## config.mk

```make
export PLATFORM = asap7
export DESIGN_NAME = maxpool_layer_ctrl_flat
export DESIGN_NICKNAME = d
export VERILOG_FILES = /design/src/rtl/maxpool_layer_ctrl_pkg.sv /design/src/rtl/maxpool_layer_ctrl_if.sv /design/src/rtl/maxpool_layer_ctrl_beat_counter.sv /design/src/rtl/maxpool_layer_ctrl.sv /design/src/flat_wrapper.sv
export SDC_FILE = /design/constraint.sdc
export NUM_CORES = 1
export LEC_CHECK = 0
export ABC_AREA = 1
export BUFFER_PORTS_ARGS = -buffer_cell BUFx2_ASAP7_75t_R
export CELL_PAD_IN_SITES_DETAIL_PLACEMENT = 1
export CELL_PAD_IN_SITES_GLOBAL_PLACEMENT = 1
export CORE_UTILIZATION = 40
export CORNER = WC
export DETAILED_ROUTE_END_ITERATION = 6
export PLACE_DENSITY = 0.79
export SYNTH_ARGS = -nofsm -noshare
export SYNTH_HDL_FRONTEND = slang
export SYNTH_SLANG_ARGS = --single-unit
```

## constraint.sdc

```tcl
# times in ps, capacitances in fF
create_clock -name clk -period 4540 [get_ports clk]
set_input_delay 454 -clock clk [delete_from_list [all_inputs] [get_ports clk]]
set_output_delay 454 -clock clk [all_outputs]
set_load 2 [all_outputs]
```

## src/rtl/maxpool_layer_ctrl_pkg.sv

```systemverilog
// rtl/maxpool_layer_ctrl_pkg.sv - shared codes and state types for the maxpool layer sequencer
package maxpool_layer_ctrl_pkg;

  localparam logic [3:0] ST_IDLE = 4'b0000;
  localparam logic [3:0] ST_BUSY = 4'b0001;
  localparam logic [3:0] ST_ERR  = 4'b1110;
  localparam logic [3:0] ST_DONE = 4'b1111;

  localparam logic [3:0] SW_RESHAPE = 4'b1000;
  localparam logic [3:0] OP_MAXPOOL = 4'b0100;
  localparam logic [3:0] OP_ACK     = 4'b1111;

  typedef enum logic [2:0] {
    FSM_IDLE,
    FSM_CFG,
    FSM_RUN,
    FSM_DONE,
    FSM_ERR
  } ctrl_state_t;

  // Channel units are 32 channels each; beats per pixel is a pure left shift.
  function automatic int cpp_shift(input int ch_per_beat);
    return 5 - $clog2(ch_per_beat);
  endfunction

endpackage

```

## src/rtl/maxpool_layer_ctrl_if.sv

```systemverilog
// rtl/maxpool_layer_ctrl_if.sv - DMA/datapath start, pool config and stream snoop bundle
interface maxpool_layer_ctrl_if #(
  parameter int WIDTH_FEATURE_SIZE = 12
);
  logic                          DMA_Read_Start;
  logic                          DMA_Write_Start;
  logic                          pool_start;
  logic [WIDTH_FEATURE_SIZE-1:0] pool_row_width;
  logic [15:0]                   pool_beats_per_pix;
  logic                          S_Valid;
  logic                          S_Ready;
  logic                          M_Valid;
  logic                          M_Ready;

  modport master (
    output DMA_Read_Start, DMA_Write_Start, pool_start, pool_row_width, pool_beats_per_pix,
    input  S_Valid, S_Ready, M_Valid, M_Ready
  );

  modport slave (
    input  DMA_Read_Start, DMA_Write_Start, pool_start, pool_row_width, pool_beats_per_pix,
    output S_Valid, S_Ready, M_Valid, M_Ready
  );
endinterface

```

## src/rtl/maxpool_layer_ctrl_beat_counter.sv

```systemverilog
// rtl/maxpool_layer_ctrl_beat_counter.sv - beat counter that stops at its limit and flags equality
module maxpool_layer_ctrl_beat_counter #(
  parameter int CNT_W = 32
) (
  input  logic             clk,
  input  logic             rst,
  input  logic             en,
  input  logic             clr,
  input  logic [CNT_W-1:0] limit,
  output logic [CNT_W-1:0] count,
  output logic             hit
);

  assign hit = (count == limit);

  always_ff @(posedge clk or negedge rst) begin
    if (!rst) begin
      count <= '0;
    end else if (clr) begin
      count <= '0;
    end else if (en && !hit) begin
      count <= count + CNT_W'(1);
    end
  end

endmodule

```

## src/rtl/maxpool_layer_ctrl.sv

```systemverilog
// rtl/maxpool_layer_ctrl.sv - ReShape-path 2x2 maxpool layer sequencer
module maxpool_layer_ctrl
  import maxpool_layer_ctrl_pkg::*;
#(
  parameter int WIDTH_FEATURE_SIZE = 12,
  parameter int WIDTH_CHANNEL_NUM  = 10,
  parameter int CH_PER_BEAT        = 16,
  parameter int CNT_W              = 32
) (
  input  logic                clk,
  input  logic                rst,
  input  logic [3:0]          Switch,
  input  logic [7:0]          Control_RE,
  input  logic [31:0]         Reg_7,
  output logic [3:0]          State_RE,
  output logic                irq_done,
  maxpool_layer_ctrl_if.master dp
);

  localparam int CPP_SHIFT = cpp_shift(CH_PER_BEAT);

  ctrl_state_t                   state, state_d;
  logic [WIDTH_FEATURE_SIZE-1:0] w_q;
  logic [WIDTH_CHANNEL_NUM-1:0]  u_q;
  logic [CNT_W-1:0]              in_total, out_total, in_cnt, out_cnt;
  logic [CNT_W-1:0]              w_ext, half_w, cpp;
  logic                          start_pulse, in_hit, out_hit;
  logic                          start_cmd, ack_cmd, cfg_bad;
  logic                          unused_bits;

  assign start_cmd = (Switch == SW_RESHAPE) && (Control_RE[3:0] == OP_MAXPOOL);
  assign ack_cmd   = (Control_RE[3:0] == OP_ACK);
  assign cfg_bad   = (w_q == '0) || w_q[0] || (u_q == '0);
  assign w_ext     = CNT_W'(w_q);
  assign half_w    = CNT_W'(w_q >> 1);
  assign cpp       = CNT_W'(u_q) << CPP_SHIFT;

  assign unused_bits = ^{Control_RE[7:4], Reg_7, in_cnt, in_hit};

  always_comb begin
    state_d = state;
    case (state)
      FSM_IDLE: if (start_cmd) state_d = FSM_CFG;
      FSM_CFG:  state_d = cfg_bad ? FSM_ERR : FSM_RUN;
      FSM_RUN:  if (out_hit) state_d = FSM_DONE;
      FSM_DONE: if (ack_cmd) state_d = FSM_IDLE;
      FSM_ERR:  if (ack_cmd) state_d = FSM_IDLE;
      default:  state_d = FSM_IDLE;
    endcase
  end

  always_comb begin
    State_RE = ST_IDLE;
    case (state)
      FSM_CFG, FSM_RUN: State_RE = ST_BUSY;
      FSM_DONE:         State_RE = ST_DONE;
      FSM_ERR:          State_RE = ST_ERR;
      default:          State_RE = ST_IDLE;
    endcase
  end

  always_ff @(posedge clk or negedge rst) begin
    if (!rst) begin
      state                 <= FSM_IDLE;
      w_q                   <= '0;
      u_q                   <= '0;
      in_total              <= '0;
      out_total             <= '0;
      start_pulse           <= 1'b0;
      irq_done              <= 1'b0;
      dp.pool_row_width     <= '0;
      dp.pool_beats_per_pix <= '0;
    end else begin
      state       <= state_d;
      start_pulse <= 1'b0;
      irq_done    <= (state == FSM_RUN && out_hit) || (state == FSM_CFG && cfg_bad);
      if (state == FSM_IDLE && start_cmd) begin
        w_q <= Reg_7[WIDTH_FEATURE_SIZE-1:0];
        u_q <= Reg_7[16 +: WIDTH_CHANNEL_NUM];
      end
      // Totals are only consumed in RUN, so registering them at the CFG edge is enough.
      if (state == FSM_CFG && !cfg_bad) begin
        in_total              <= w_ext * w_ext * cpp;
        out_total             <= half_w * half_w * cpp;
        start_pulse           <= 1'b1;
        dp.pool_row_width     <= w_q;
        dp.pool_beats_per_pix <= 16'(cpp);
      end
    end
  end

  assign dp.DMA_Read_Start  = start_pulse;
  assign dp.DMA_Write_Start = start_pulse;
  assign dp.pool_start      = start_pulse;

  maxpool_layer_ctrl_beat_counter #(.CNT_W(CNT_W)) u_in_cnt (
    .clk   (clk),
    .rst   (rst),
    .en    (state == FSM_RUN && dp.S_Valid && dp.S_Ready),
    .clr   (state == FSM_IDLE && start_cmd),
    .limit (in_total),
    .count (in_cnt),
    .hit   (in_hit)
  );

  maxpool_layer_ctrl_beat_counter #(.CNT_W(CNT_W)) u_out_cnt (
    .clk   (clk),
    .rst   (rst),
    .en    (state == FSM_RUN && dp.M_Valid && dp.M_Ready),
    .clr   (state == FSM_IDLE && start_cmd),
    .limit (out_total),
    .count (out_cnt),
    .hit   (out_hit)
  );

endmodule

```

## src/flat_wrapper.sv

```systemverilog
// flat-port wrapper written by rule: the top's interface ports become plain ports
module maxpool_layer_ctrl_flat import maxpool_layer_ctrl_pkg::*;
#(
  parameter int WIDTH_FEATURE_SIZE = 12,
  parameter int WIDTH_CHANNEL_NUM  = 10,
  parameter int CH_PER_BEAT        = 16,
  parameter int CNT_W              = 32
)
  (clk, rst, Switch, Control_RE, Reg_7, State_RE, irq_done, dp_DMA_Read_Start, dp_DMA_Write_Start, dp_pool_start, dp_pool_row_width, dp_pool_beats_per_pix, dp_S_Valid, dp_S_Ready, dp_M_Valid, dp_M_Ready);
  maxpool_layer_ctrl_if #(.WIDTH_FEATURE_SIZE(WIDTH_FEATURE_SIZE)) dp_i ();
  input  logic clk;
  input  logic rst;
  input  logic [3:0] Switch;
  input  logic [7:0] Control_RE;
  input  logic [31:0] Reg_7;
  output logic [3:0] State_RE;
  output logic irq_done;
  output wire logic [$bits(dp_i.DMA_Read_Start)-1:0] dp_DMA_Read_Start;
  output wire logic [$bits(dp_i.DMA_Write_Start)-1:0] dp_DMA_Write_Start;
  output wire logic [$bits(dp_i.pool_start)-1:0] dp_pool_start;
  output wire logic [$bits(dp_i.pool_row_width)-1:0] dp_pool_row_width;
  output wire logic [$bits(dp_i.pool_beats_per_pix)-1:0] dp_pool_beats_per_pix;
  input wire logic [$bits(dp_i.S_Valid)-1:0] dp_S_Valid;
  input wire logic [$bits(dp_i.S_Ready)-1:0] dp_S_Ready;
  input wire logic [$bits(dp_i.M_Valid)-1:0] dp_M_Valid;
  input wire logic [$bits(dp_i.M_Ready)-1:0] dp_M_Ready;
  assign dp_DMA_Read_Start = dp_i.DMA_Read_Start;
  assign dp_DMA_Write_Start = dp_i.DMA_Write_Start;
  assign dp_pool_start = dp_i.pool_start;
  assign dp_pool_row_width = dp_i.pool_row_width;
  assign dp_pool_beats_per_pix = dp_i.pool_beats_per_pix;
  assign dp_i.S_Valid = dp_S_Valid;
  assign dp_i.S_Ready = dp_S_Ready;
  assign dp_i.M_Valid = dp_M_Valid;
  assign dp_i.M_Ready = dp_M_Ready;
  maxpool_layer_ctrl #(.WIDTH_FEATURE_SIZE(WIDTH_FEATURE_SIZE), .WIDTH_CHANNEL_NUM(WIDTH_CHANNEL_NUM), .CH_PER_BEAT(CH_PER_BEAT), .CNT_W(CNT_W)) u_core (.clk(clk), .rst(rst), .Switch(Switch), .Control_RE(Control_RE), .Reg_7(Reg_7), .State_RE(State_RE), .irq_done(irq_done), .dp(dp_i));
endmodule
```

Yosys cells after proc, flatten, opt, wreduce, memory -nomap -nowiden
Index checks and enable logic that the tools add are counted.

Memories kept: 0. Bits in writable memories: 0. Input bits: 50. Flip-flop bits (word level): 112. Memory bits (read-only): 0. Word-level logic and storage cells: 52. Bits in latches: 0.

Mux-type cells: 9. Add/sub/neg operators: 1. Multipliers: 2. Equal/unequal tests: 11. Magnitude comparators: 0. Bitwise operators: 0. Shift operators: 0. Reduce and logical (&&, ||, !) cells: 20. Divide/modulo/power cells: 0.

Operators by type and width (count): 32-bit 2-to-1 mux (2); 32-bit by 1-bit adder with 32-bit output (second input constant) (1); 32-bit equality test (1); 32-bit by 10-bit multiplier with 31-bit output (1); 11-bit by 11-bit multiplier with 22-bit output (1); 12-bit zero test (1); 3-bit 2-to-1 mux (4); 3-bit case mux with 4 select lines (1); 4-bit case mux with 3 select lines (1); 10-bit zero test (1); 4-bit equality test (second input constant) (2); 1-bit logical AND (8); 3-bit by 2-bit equality test with 1-bit output (second input constant) (2); 2-bit by 1-bit != test with 1-bit output (second input constant) (3); 4-bit by 3-bit equality test with 1-bit output (second input constant) (1); 2-bit OR reduction (2); 3-bit by 1-bit equality test with 1-bit output (second input constant) (1); 3-bit equality test (second input constant) (1); 3-bit zero test (1); 1-bit logical OR (3); 3-bit AND reduction (1); 1-bit zero test (2); 2-bit nonzero test (1); 1-bit 2-to-1 mux (1).

Logic depth before layout (Yosys ltp)
Gate-level depths: netlist (run 1).

Depth after elaboration: 6. Mapped depth: 49.

Hierarchy
From an unflattened synthesis (run 1), not the netlist that was laid out.

Cells, all modules: 2136. Area, all modules: 246.971 µm².

By module, submodules not included: maxpool_layer_ctrl (times used 1, area each 186.303 µm², cells each 1656); maxpool_layer_ctrl_beat_counter (times used 1, area each 60.667 µm², cells each 480).

Worst setup path after synthesis (run 1)
OpenSTA, ideal clock, no wires.

Path type: register to register. Start point: register u_core.w_q[2]. End point: register u_core.out_total[31]. Required time: 4500.2 ps. Arrival: 2043.7 ps. Buffers on the path: 2. Path slack: 2456.4 ps. Cell stages (with the launch flop): 46. Period minus slack after synthesis: 2083.6 ps. Path through: DFFASRHQNx1 BUFx2 NOR2x1 XOR2x2 AO32x1 BUFx2 FAx1 INVx1 FAx1 INVx1 FAx1 INVx1 FAx1 XOR2x2 AO21x1 AO21x1 AND2x2 AO21x1 [10 not listed] INVx1 FAx1 INVx1 FAx1 XOR2x2 AND3x1 INVx1 AND2x2 AO21x1 AO21x1 AOI211x1 OAI21x1 XOR2x2 INVx1 OAI21x1 NAND2x1 XOR2x1 OAI21x1.

Cells in the longest elaborated chain, start to end: 5. Elaborated cells on any way between the ends: 7.

Ends and longest elaborated chain: start: declaration (line maxpool_layer_ctrl.sv:23) `logic [WIDTH_FEATURE_SIZE-1:0] w_q;`; start signal: assignment (line maxpool_layer_ctrl.sv:78) `w_q <= Reg_7[WIDTH_FEATURE_SIZE-1:0];`; parallel branches: the longest is 5 deep, another holds 32-bit by 10-bit multiplier with 31-bit output; end signal: assignment (line maxpool_layer_ctrl.sv:84) `out_total <= half_w * half_w * cpp;`; end: declaration (line maxpool_layer_ctrl.sv:25) `logic [CNT_W-1:0] in_total, out_total, in_cnt, out_cnt;`.

Parallel ways; which one is timed is not known. A chain may end at the register's enable or synchronous reset.

Worst setup path after layout (run 1)
Start point: register u_core.w_q[4]. End point: register u_core.out_total[31].

Same word-level chain as after synthesis.

==> results of run 1 <==
cell families after synthesis:
group	after synthesis
buffers and inverters	482
AND/OR/NAND/NOR	631
flip-flops	112
other	2
adder cells (fa/ha/maj)	185
AO/OA/AOI/OAI	286
XOR/XNOR	164
critical path, delay by kind of cell, from the launching register on:
kind,cells,cell delay (ps)
AO/OA/AOI/OAI,10,299
XOR/XNOR,5,316
adder cells (fa/ha/maj),9,871
buffers and inverters,10,422
flip-flops,1,166
AND/OR/NAND/NOR,9,321
stage by stage:
step / std cells / util (%) / setup slack (ps) / area (um^2)
5_1_grt: 2171 / 42.83 / 1957 / 231.4
3_3_place_gp: 2155 / 42.25 / 2128 / 228.3
2_1_floorplan: 1978 / - / 2456 / 222.9
6_report: 2171 / 42.83 / 2099 / 231.4
4_1_cts: 2171 / 42.83 / 2086 / 231.4
3_5_place_dp: 2155 / 42.25 / 2092 / 228.3
path summary, 6_finish.rpt:
kind / start / endpoint / cells past startpoint
setup / recovery: u_core.w_q[4] / u_core.out_total[31] / 43
hold / removal: u_core.out_total[7] / u_core.out_total[7] / 1
setup reg to reg: u_core.w_q[4] / u_core.out_total[31] / 43
hold reg to reg: u_core.out_total[7] / u_core.out_total[7] / 1
max in group asynchronous: rst / u_core.dp.pool_row_width[4] / 2
min in group asynchronous: rst / u_core.u_out_cnt.count[29] / 1
sequential cells by signal, summed over array words and instances, names as in the netlist:
name / count
u_core.state: 3
u_core.u_q: 10
u_core.out_total: 31
u_core.dp.DMA_Read_Start: 1
u_core.dp.pool_row_width: 12
u_core.irq_done: 1
u_core.u_out_cnt.count: 32
u_core.w_q: 12
u_core.dp.pool_beats_per_pix: 10
cells in the final DEF, fill, tap and decap left out, drive strengths merged, types with 9 or more instances in the layout:
| cell type | count |
|---|---|
| NOR2 | 223 |
| AO32 | 19 |
| DFFASRHQN | 112 |
| AND3 | 46 |
| AND4 | 9 |
| INV | 401 |
| NAND3 | 10 |
| OAI21 | 54 |
| XOR2 | 121 |
| FA | 183 |
| XNOR2 | 43 |
| BUF | 98 |
| OA21 | 19 |
| NAND2 | 147 |
| AND2 | 143 |
| OR3 | 28 |
| AO21 | 129 |
| AOI21 | 39 |
| TIEHI | 112 |
cell type report:
type / count / share of cell area, %
sequential: 112 / 18.34
multi-input combinational: 1266 / 65.46
tap: 172 / 2.167
timing repair buffer: 88 / 2.854
clock inverter: 6 / 0.6426
tie: 118 / 2.230
inverter: 399 / 7.591
clock buffer: 10 / 0.7119
cells in the mapped netlist (all sizes together), types with 10 or more instances:
library cell  count  area share (%)
AND2            143             5.7
AND3             46             1.8
AO21            129             5.2
AO32             19             1.0
AOI21            39             2.1
BUF              83             2.8
DFFASRHQN       112              19
FA              183              17
INV             399             8.1
NAND2           147             6.0
NAND3            10            0.74
NOR2            223             9.1
OA21             19            0.89
OAI21            54             2.9
OR3              28             1.1
XNOR2            43             3.2
XOR2            121             8.9
layer usage:
metal,vias up,track usage (%)
M3,579,19.17
M5,0,0.8655
M1,5380,-
M2,8517,18.94
M6,0,0
M4,62,2.160
M7,-,0
==> summary.txt, run 1 <==
Floorplan
  – Starting Density: just over 40%
  – Die Y: ~25 um
  – Die Width: ~25 um
  – Rows: between 80 and 90
  – Die ar.: between 600 and 700 um^2
  – IO Pins: 86
  – Core box area: 540.4 um^2

Finish
  – Multi-input logic area: between 150 and 200 um^2
  – # nets final: 2227
  – Fillers: 3564
  – N_diodes: 0
  – Layout area overhead: 6.259%
  – Layout cell share with drive strength beyond 1: between 20% and 30%
  – Register Area: 42.46 um^2

STA
  – Setup TNS Final: 0 ps
  – Setup Skew: 6.039 ps
  – Hold Slack: about 84 ps
  – Least-Margin Pin Slew: 257.6 ps
  – Final Hold Viols: 0
  – RSZ-0062 raised after global routing: false
  – Tcrit/Tclk final: ~54%
  – Max Freq: around 400 MHz
  – Pins over their slew limit: 0
  – Rel. slew slack: approximately 20%
  – Final Critical Period: about 2400 ps
  – Setup violators final: 0

Routing
  – DRT Wirelength: 4322 um
  – Pre-antenna DRT Iters: 4
  – Wire per inst: ~2 um
  – DR DRC count: 0
  – Final ANT Viol Nets: 0
  – Routed vias: between 10000 and 15000
  – Wl on M2: 1590 um
  – Via density: approximately 6.7
  – Top routing layer in use: M5
  – Routed wl M3: between 2000 and 2500 um
  – DR WL M4: around 320 um
  – DR iter-0 viols: roughly 350

Synth
  – Ys flop type: DFFASRHQNx1
  – Post-synth ARST share: 100.0%
  – Largest family of logic cells by synthesized area: simple AND/OR/NAND/NOR gates
  – Adder-cell share of the synthesized area: between 10% and 20%
  – Mapped cell area: 217.8 um^2
  – Simple-gate share of the synthesized area: 26.34%
  – Post-synthesis compound-gate area fraction: between 10% and 20%
  – Syn Inst Count: 1862
  – Xor/xnor cell area share of the yosys netlist: 12.08%
  – #FFs+latches synth: approximately 110
  – Yosys warnings: 1
  – Sequential share of the synthesized area: approximately a fifth
  – Synth Area per Inst: 0.1170 um^2
  – Post-synthesis cell type count: 40

CTS
  – H-tree Lvls: 3
  – CTS Hold Buffers Added: 0
  – Total clock buffers created by CTS: 9
  – Clock Tree Root: BUFx8
  – Total clock sinks: 112
  – Setup Buffers After CTS: 0
  – CTS tree: built
  – PostCTS Resize Cnt: 0
  – Clock Tree Buf Depth: 2
  – CTS clk-pin slew, worst paths: about 32 ps
  – Worst-Skew Late Latency: between 80 and 90 ps

Worst setup path
  – Crit path arrival time: ~2500 ps
  – Worst setup EP type: register
  – Slowest-stage cell, CP: FAx1
  – Data required time of the worst path: roughly 4600 ps
  – CP startpoint kind: register
  – Crit path kind: reg2reg
  – Most common cell on crit path: INVx1
  – Crit path largest cell delay: between 150 and 200 ps
  – Setup slack, reg-to-reg: 2099 ps
  – Worst Path Max Fanout: 11

Place
  – I/O Buffers: between 60 and 70
  – Placer Congestion: a little under 0.6
  – HPWL Detailed: between 3000 and 4000 um

Global routing
  – Gr usage total: between 8 and 9%
  – Grt ovf: 0
  – Vias in the first global route: roughly 15000
  – First-pass GRT wire length: 7265 um
  – Largest net degree at the start of global routing: 63

Run
  – Max_cap viols: 0

Run status
  – Status: finished, final reports clean

Worst hold path
  – Worst Hold Class: reg2reg
Power of run 1 is left out: the tool's default activity adds up to more than one toggle a clock period on the data nets, which glitch-free logic cannot reach.
==> run 2: changes to the inputs <==
clock period = 2360 ps   (was 4540 ps; I/O delays follow)
==> run 2 against run 1 <==
Final area is 0.40% higher. Via count is 0.54% higher. Core utilization is 0.17 points higher. Maximum frequency is 9.2% higher. Wire length is 1.9% higher. Register-to-register slack worse by 2000 ps. Critical path depth is 1 higher. Non-clock buffer count is 13 higher. Final cell count is 0.60% higher. Setup slack worse by 2000 ps. Sequential share of layout area is 0.072 points lower. Global-route usage is 0.15 points higher.
==> summary.txt, run 2 (synthesized netlist as in run 1, its figures left out) <==
STA
  – Rel. slew slack: 20.68% (was 19.51%)
  – Final Hold Viols: 0 (unchanged)
  – Setup TNS Final: 0 ps (unchanged)
  – Pins over their slew limit: 0 (unchanged)
  – Hold Slack: 84.99 ps (was 84.29 ps)
  – Final Critical Period: 2236 ps (was 2441 ps)
  – Setup Skew: 6.357 ps (was 6.039 ps)
  – Least-Margin Pin Slew: 253.8 ps (was 257.6 ps)
  – Tcrit/Tclk final: 94.74% (was 53.76%)
  – Max Freq: 447.3 MHz (was 409.7 MHz)
  – Setup violators final: 0 (unchanged)
  – RSZ-0062 raised after global routing: false (unchanged)

Finish
  – Most common cell after layout, fill and taps aside: INVx1 (unchanged)
  – Largest register by flop count: u_core.u_out_cnt.count (unchanged)
  – # nets final: 2240 (was 2227)
  – Max reg flops: 32 (unchanged)
  – Finished Cell Area: 232.4 um^2 (was 231.4 um^2)
  – Fillers: 3618 (was 3564)
  – Fin cells: 2184 (was 2171)
  – Layout cell share with drive strength beyond 1: 23.56% (was 23.06%)
  – Layout area overhead: 6.680% (was 6.259%)
  – Largest registers: u_core.u_out_cnt.count x32, u_core.out_total x31 (unchanged)
  – N_diodes: 0 (unchanged)
  – Most frequent cells in the layout: INVx1 (392), NOR2x1 (216), FAx1 (183) (unchanged)

Worst setup path
  – Worst setup EP type: register (unchanged)
  – CP startpoint kind: register (unchanged)
  – Setup slack, reg-to-reg: 124 ps (was 2099 ps)
  – Crit path depth: 44 (was 43)
  – Worst setup startpoint: u_core.w_q[5] (was u_core.w_q[4])
  – R2r worst-path depth: 44 (was 43)
  – Worst reg2reg path endpoint: u_core.out_total[31] (unchanged)
  – Data required time of the worst path: 2414 ps (was 4593 ps)
  – Slowest-stage cell, CP: DFFASRHQNx1 (was FAx1)
  – Crit path arrival time: 2289 ps (was 2494 ps)
  – Worst Path Max Fanout: 10 (was 11)
  – CP bufs+invs: 10 (unchanged)
  – Kind of cell adding the most delay to the critical path: adder cells (unchanged)
  – Reg2reg start: u_core.w_q[5] (was u_core.w_q[4])
  – Crit path kind: reg2reg (unchanged)
  – Crit path largest cell delay: 130 ps (was 196 ps)

Place
  – HPWL Detailed: 3630 um (was 3560 um)
  – Placed Area: 229.1 um^2 (was 228.3 um^2)
  – Placer Congestion: 0.5971 (was 0.5892)
  – Inst Count DP: 2166 (was 2155)
  – I/O Buffers: 63 (unchanged)

CTS
  – CTS clk-pin slew, worst paths: 32 ps (about the same)
  – Total clock buffers created by CTS: 9 (unchanged)
  – CTS tree: built (unchanged)
  – Total clock sinks: 112 (unchanged)
  – Clock Tree Root: BUFx8 (unchanged)
  – H-tree Lvls: 3 (unchanged)
  – PostCTS Resize Cnt: 0 (unchanged)
  – Worst-Skew Late Latency: 88 ps (about the same)
  – Clock Tree Buf Depth: 2 (unchanged)

Routing
  – Via density: 6.693 (was 6.696)
  – Wire per inst: 2.017 um (was 1.991 um)
  – Final ANT Viol Nets: 0 (unchanged)
  – Routed vias: 14620 (was 14540)
  – DR DRC count: 0 (unchanged)
  – DR iter-0 viols: 260 (was 354)
  – Pre-antenna DRT Iters: 6 (was 4)
  – DRT Wirelength: 4406 um (was 4322 um)

Worst hold path
  – Hold path cells: 1 (unchanged)
  – Hold Path Origin: u_core.out_total[6] (was u_core.out_total[7])
  – WHS Endpoint: u_core.out_total[6] (was u_core.out_total[7])
  – Worst Hold Class: reg2reg (unchanged)

Global routing
  – GR Util M4: 1.944% (was 2.160%)
  – GR Util M3: 19.80% (was 19.17%)
  – First-pass GRT wire length: 7353 um (was 7265 um)
  – Vias in the first global route: 14970 (was 14910)
  – Grt M2 use: 19.07% (was 18.94%)
  – Most Crowded Layer GR: M3 (unchanged)
  – Gr usage total: 8.697% (was 8.548%)
  – Grt ovf: 0 (unchanged)
  – Largest net degree at the start of global routing: 64 (was 63)

Run
  – Max_cap viols: 0 (unchanged)

Floorplan
  – Core box area: 540.4 um^2 (unchanged)
  – IO Pins: 86 (unchanged)
  – Die Y: 25.34 um (unchanged)
  – Rows: 86 (unchanged)
  – Die ar.: 641.9 um^2 (unchanged)
  – Die Width: 25.34 um (unchanged)
  – Starting Density: 40.30% (unchanged)

Run status
  – Status: finished, final reports clean (unchanged)
[run 2: layout make-up]
cell class | count | area, um^2 | share of cell area (%)
multi-input combinational | 1266 | 151.5 | 65.20
sequential | 112 | 42.46 | 18.27
inverter | 399 | 17.57 | 7.561
timing repair buffer | 101 | 7.567 | 3.257
tie | 118 | 5.161 | 2.221
tap | 172 | 5.016 | 2.159
clock buffer | 9 | 1.575 | 0.6777
clock inverter | 7 | 1.516 | 0.6526
[run 2: what timing repair did]
item | in CTS | in global routing
hold buffers | 0 | 0
hold endpoints to repair | 0 | 0
cloned | 0 | 0
setup buffers | 2 | 0
pin swaps | 1 | 1
setup endpoints to repair | 1 | 1
[run 2: worst max path at each step]
| stage | endpoint | slack, ps |
|---|---|---|
| detailed placement | u_core.out_total[31] | -24 |
| global placement | u_core.out_total[31] | 26 |
| floorplan | u_core.out_total[31] | 276 |
| finish | u_core.out_total[31] | 124 |
| global route | u_core.out_total[31] | 3 |
| CTS | u_core.out_total[31] | 106 |
[run 2: metal layers]
layer	vias up	wire length [um]
M7	-	0
M6	0	1
M5	2	51
M4	61	360
M3	655	2434
M2	8488	1558
M1	5411	-
[run 2: per-stage QoR]
step	setup slack, ps	utilization (%)
4_1_cts	105.9	43.00
2_1_floorplan	276.4	-
3_3_place_gp	25.89	42.39
3_5_place_dp	-23.81	42.39
5_1_grt	3.480	43.00
6_report	124.2	43.00
Power of run 2 is left out for the same reason.
==> run 3: changes to the inputs <==
ABC_AREA = not set   (was 1)
clock period = 2180 ps   (was 2360 ps; I/O delays follow)
==> run 3 against run 2 <==
Clock skew increased by 3.2 ps. Non-clock buffer count is 173 higher. Critical path depth fell by 1. Final cell count increased by 5.4%. Core utilization grew 2.6 points. The run now ends with setup timing unresolved. Clock-buffer cell count unchanged. Largest cell class unchanged. Sequential cell count did not move. Worst hold slack worse by 1.9 ps. Global-route usage up 0.72 points. Register-to-register slack got worse by 200 ps.
==> summary.txt, run 3 <==
Synth
  – Simple-gate share of the synthesized area: 24.69% (was 26.34%)
  – Mapped cell area: 219.4 um^2 (was 217.8 um^2)
  – Sequential share of the synthesized area: 19.35% (was 19.49%)
  – #FFs+latches synth: 112 (unchanged)
  – Synth area leader: DFFASRHQNx1 (unchanged)
  – Post-synthesis cell type count: 41 (was 40)
  – Adder-cell share of the synthesized area: 19.60% (was 17.27%)
  – Synth top cells by count: INVx1 (333), FAx1 (183), NOR2x1 (160), OR2x2 (138), XNOR2x2 (129) (was INVx1 (392), NOR2x1 (216), FAx1 (183), AND2x2 (143), NAND2x1 (143))
  – Post-synth top area share: 19.35% (was 19.49%)
  – Ys flop type: DFFASRHQNx1 (unchanged)
  – Post-synth ARST share: 100.0% (unchanged)
  – Largest family of logic cells by synthesized area: simple AND/OR/NAND/NOR gates (unchanged)
  – Synth Area per Inst: 0.1208 um^2 (was 0.1170 um^2)
  – Most numerous cell in the Yosys netlist: INVx1 (unchanged)
  – Syn Inst Count: 1817 (was 1862)
  – Post-synthesis compound-gate area fraction: 14.39% (was 13.86%)
  – Yosys warnings: 1 (unchanged)
  – Xor/xnor cell area share of the yosys netlist: 12.13% (was 12.08%)
  – Main area contributors after synthesis: DFFASRHQNx1 (19%), FAx1 (17%), XNOR2x2 (9.4%), INVx1 (6.6%), NOR2x1 (6.4%) (was DFFASRHQNx1 (19%), FAx1 (17%), XOR2x2 (8.8%), NOR2x1 (8.7%), INVx1 (7.9%))

Floorplan
  – IO Pins: 86 (unchanged)
  – Rows: 86 (unchanged)
  – Die Y: 25.42 um (was 25.34 um)
  – Die ar.: 646.2 um^2 (was 641.9 um^2)
  – Die Width: 25.42 um (was 25.34 um)
  – Core box area: 542.9 um^2 (was 540.4 um^2)
  – Starting Density: 40.41% (was 40.30%)

Global routing
  – Grt M2 use: 20.12% (was 19.07%)
  – Vias in the first global route: 16060 (was 14970)
  – GR Util M3: 22.05% (was 19.80%)
  – Gr usage total: 9.415% (was 8.697%)
  – Grt ovf: 0 (unchanged)
  – Largest net degree at the start of global routing: 65 (was 64)
  – First-pass GRT wire length: 7937 um (was 7353 um)
  – GR Util M4: 1.742% (was 1.944%)
  – Most Crowded Layer GR: M3 (unchanged)

STA
  – Rel. slew slack: 25.81% (was 20.68%)
  – Least-Margin Pin Slew: 237.4 ps (was 253.8 ps)
  – Setup TNS Final: -156.6 ps (was 0 ps)
  – Slack of the critical path: -78.17 ps (was 124.2 ps)
  – RSZ-0062 raised after global routing: true (was false)
  – Setup Skew: 9.568 ps (was 6.357 ps)
  – Max Freq: 442.8 MHz (was 447.3 MHz)
  – Final Hold Viols: 0 (unchanged)
  – Pins over their slew limit: 0 (unchanged)
  – Setup violators final: 3 (was 0)
  – Final Critical Period: 2258 ps (was 2236 ps)
  – Hold Slack: 83.06 ps (was 84.99 ps)
  – Tcrit/Tclk final: 103.6% (was 94.74%)

Routing
  – Pre-antenna DRT Iters: 4 (was 6)
  – Routed vias: 15940 (was 14620)
  – Via density: 6.926 (was 6.693)
  – DR DRC count: 0 (unchanged)
  – DR iter-0 viols: 373 (was 260)
  – Wire per inst: 2.142 um (was 2.017 um)
  – Final ANT Viol Nets: 0 (unchanged)
  – DRT Wirelength: 4932 um (was 4406 um)

Finish
  – Final core occ: 45.63% (was 43.00%)
  – Largest register by flop count: u_core.u_out_cnt.count (unchanged)
  – Most frequent cells in the layout: INVx1 (332), BUFx2 (228), FAx1 (183) (was INVx1 (392), NOR2x1 (216), FAx1 (183))
  – Largest registers: u_core.u_out_cnt.count x32, u_core.out_total x31 (unchanged)
  – Layout area overhead: 12.91% (was 6.680%)
  – Max reg flops: 32 (unchanged)
  – N_diodes: 0 (unchanged)
  – Layout cell share with drive strength beyond 1: 39.15% (was 23.56%)
  – Most common cell after layout, fill and taps aside: INVx1 (unchanged)
  – # nets final: 2358 (was 2240)

CTS
  – CTS Hold Buffers Added: 0 (unchanged)
  – H-tree Lvls: 3 (unchanged)
  – Clock Tree Buf Depth: 2 (unchanged)
  – Total clock buffers created by CTS: 9 (unchanged)
  – CTS tree: built (unchanged)
  – CTS clk-pin slew, worst paths: 36 ps (was 32 ps)
  – Total clock sinks: 112 (unchanged)
  – Clock Tree Root: BUFx8 (unchanged)
  – Worst-Skew Late Latency: 89 ps (was 88 ps)

Power
  – Seq pwr share: 29.3%
  – Leakage power: ~3300 nW
  – NetSw: slightly below 60 uW
  – PD cells: between 500 and 600 nW/um^2
  – Max IR drop VDD: between 0.3 and 0.4 mV
  – Sw Ratio: between 40% and 50%
  – Clock Power Share: 24.4%
  – Comb pwr share: between 40% and 50%
  – Internal: 76.28 uW

Worst hold path
  – Worst Hold Class: reg2reg (unchanged)

Worst setup path
  – Crit path kind: reg2reg (unchanged)
  – Worst setup EP type: register (unchanged)
  – Worst Path Max Fanout: 6 (was 10)
  – Most common cell on crit path: FAx1
  – Data required time of the worst path: 2239 ps (was 2414 ps)
  – Slowest-stage cell, CP: DFFASRHQNx1 (unchanged)
  – CP startpoint kind: register (unchanged)
  – Crit path largest cell delay: 128 ps (was 130 ps)
  – Crit path arrival time: 2317 ps (was 2289 ps)

Place
  – Placer Congestion: 0.5765 (was 0.5971)
  – I/O Buffers: 63 (unchanged)
  – HPWL Detailed: 4053 um (was 3630 um)

Run
  – Max_cap viols: 0 (unchanged)

Run status
  – Failing checks: setup timing
  – Status: complete, but fails checks (was finished, final reports clean)
## run 3: stage by stage
| stage | std cells | setup slack (ps) | total power [mW] | instance area [um^2] |
|---|---|---|---|---|
| 2_1_floorplan | 1933 | -305.4 | 0.09033 | 225.7 |
| 3_3_place_gp | 2257 | -90.55 | 0.1020 | 241.8 |
| 3_5_place_dp | 2257 | -123.4 | 0.1031 | 241.8 |
| 4_1_cts | 2287 | -87.18 | 0.1369 | 246.3 |
| 6_report | 2302 | -78.17 | 0.1373 | 247.7 |
| 5_1_grt | 2302 | -175.6 | 0.1420 | 247.7 |
## run 3: layout make-up
type                    instances  area [um^2]
repair buffers                274        21.23
fillers                      3703        295.2
clock buffers                   9        1.575
well taps                     172        5.016
flip-flops and latches        112        42.46
inverters                     335        14.70
multi-input cells            1275        156.1
tie cells                     118        5.161
clock inverters                 7        1.473
## run 3: worst max-delay path: cells and delay by family (launching register included)
kind                     cells  cell delay, ps
AO/OA/AOI/OAI               13             504
buffers and inverters        9             334
adder cells (fa/ha/maj)     10             783
XOR/XNOR                     2             105
AND/OR/NAND/NOR              9             370
flip-flops                   1             128
## run 3: kinds of logic (layout without fill, tap and decap cells)
family          after synthesis  in the layout
flops                       112            112
simple gates                608            608
buf+inv                     428            625
compound gates              275            275
other cells                   2            118
xor+xnor                    166            166
fa+ha+maj                   226            226
## run 3: worst paths after layout
check	end	slack, ps	depth (start not counted)	startpoint
worst max-delay path	u_core.out_total[31]	-78	43	u_core.w_q[4]
worst min-delay path	u_core.out_total[4]	83	1	u_core.out_total[4]
worst max register to register	u_core.out_total[31]	-78	43	u_core.w_q[4]
worst min register to register	u_core.out_total[4]	83	1	u_core.out_total[4]
max in group asynchronous	u_core.w_q[1]	1842	2	rst
min in group asynchronous	u_core.u_out_cnt.count[4]	139	1	rst
## run 3: per-layer routing
metal	wire length [um]	share of wire [%]
M3	2791	57
M2	1701	34
M4	362	7.3
M6	0	0
M7	0	0
M5	76	1.5
## run 3: what timing repair did
action	4_1_cts	5_1_grt
pin swaps	38	20
endpoints found under the setup margin	5	6
hold endpoints to repair	0	0
setup buffers	14	15
resized for setup	11	11
## run 3: power groups by stage
stage | sequential [mW] | combinational (mW) | clock, mW
2_1_floorplan | 0.0402 | 0.0501 | 0
3_3_place_gp | 0.0409 | 0.0610 | 0
3_5_place_dp | 0.0410 | 0.0621 | 0
4_1_cts | 0.0402 | 0.0628 | 0.0339
5_1_grt | 0.0404 | 0.0664 | 0.0352
6_report | 0.0402 | 0.0636 | 0.0335
Power figures use the tool's default switching activity.
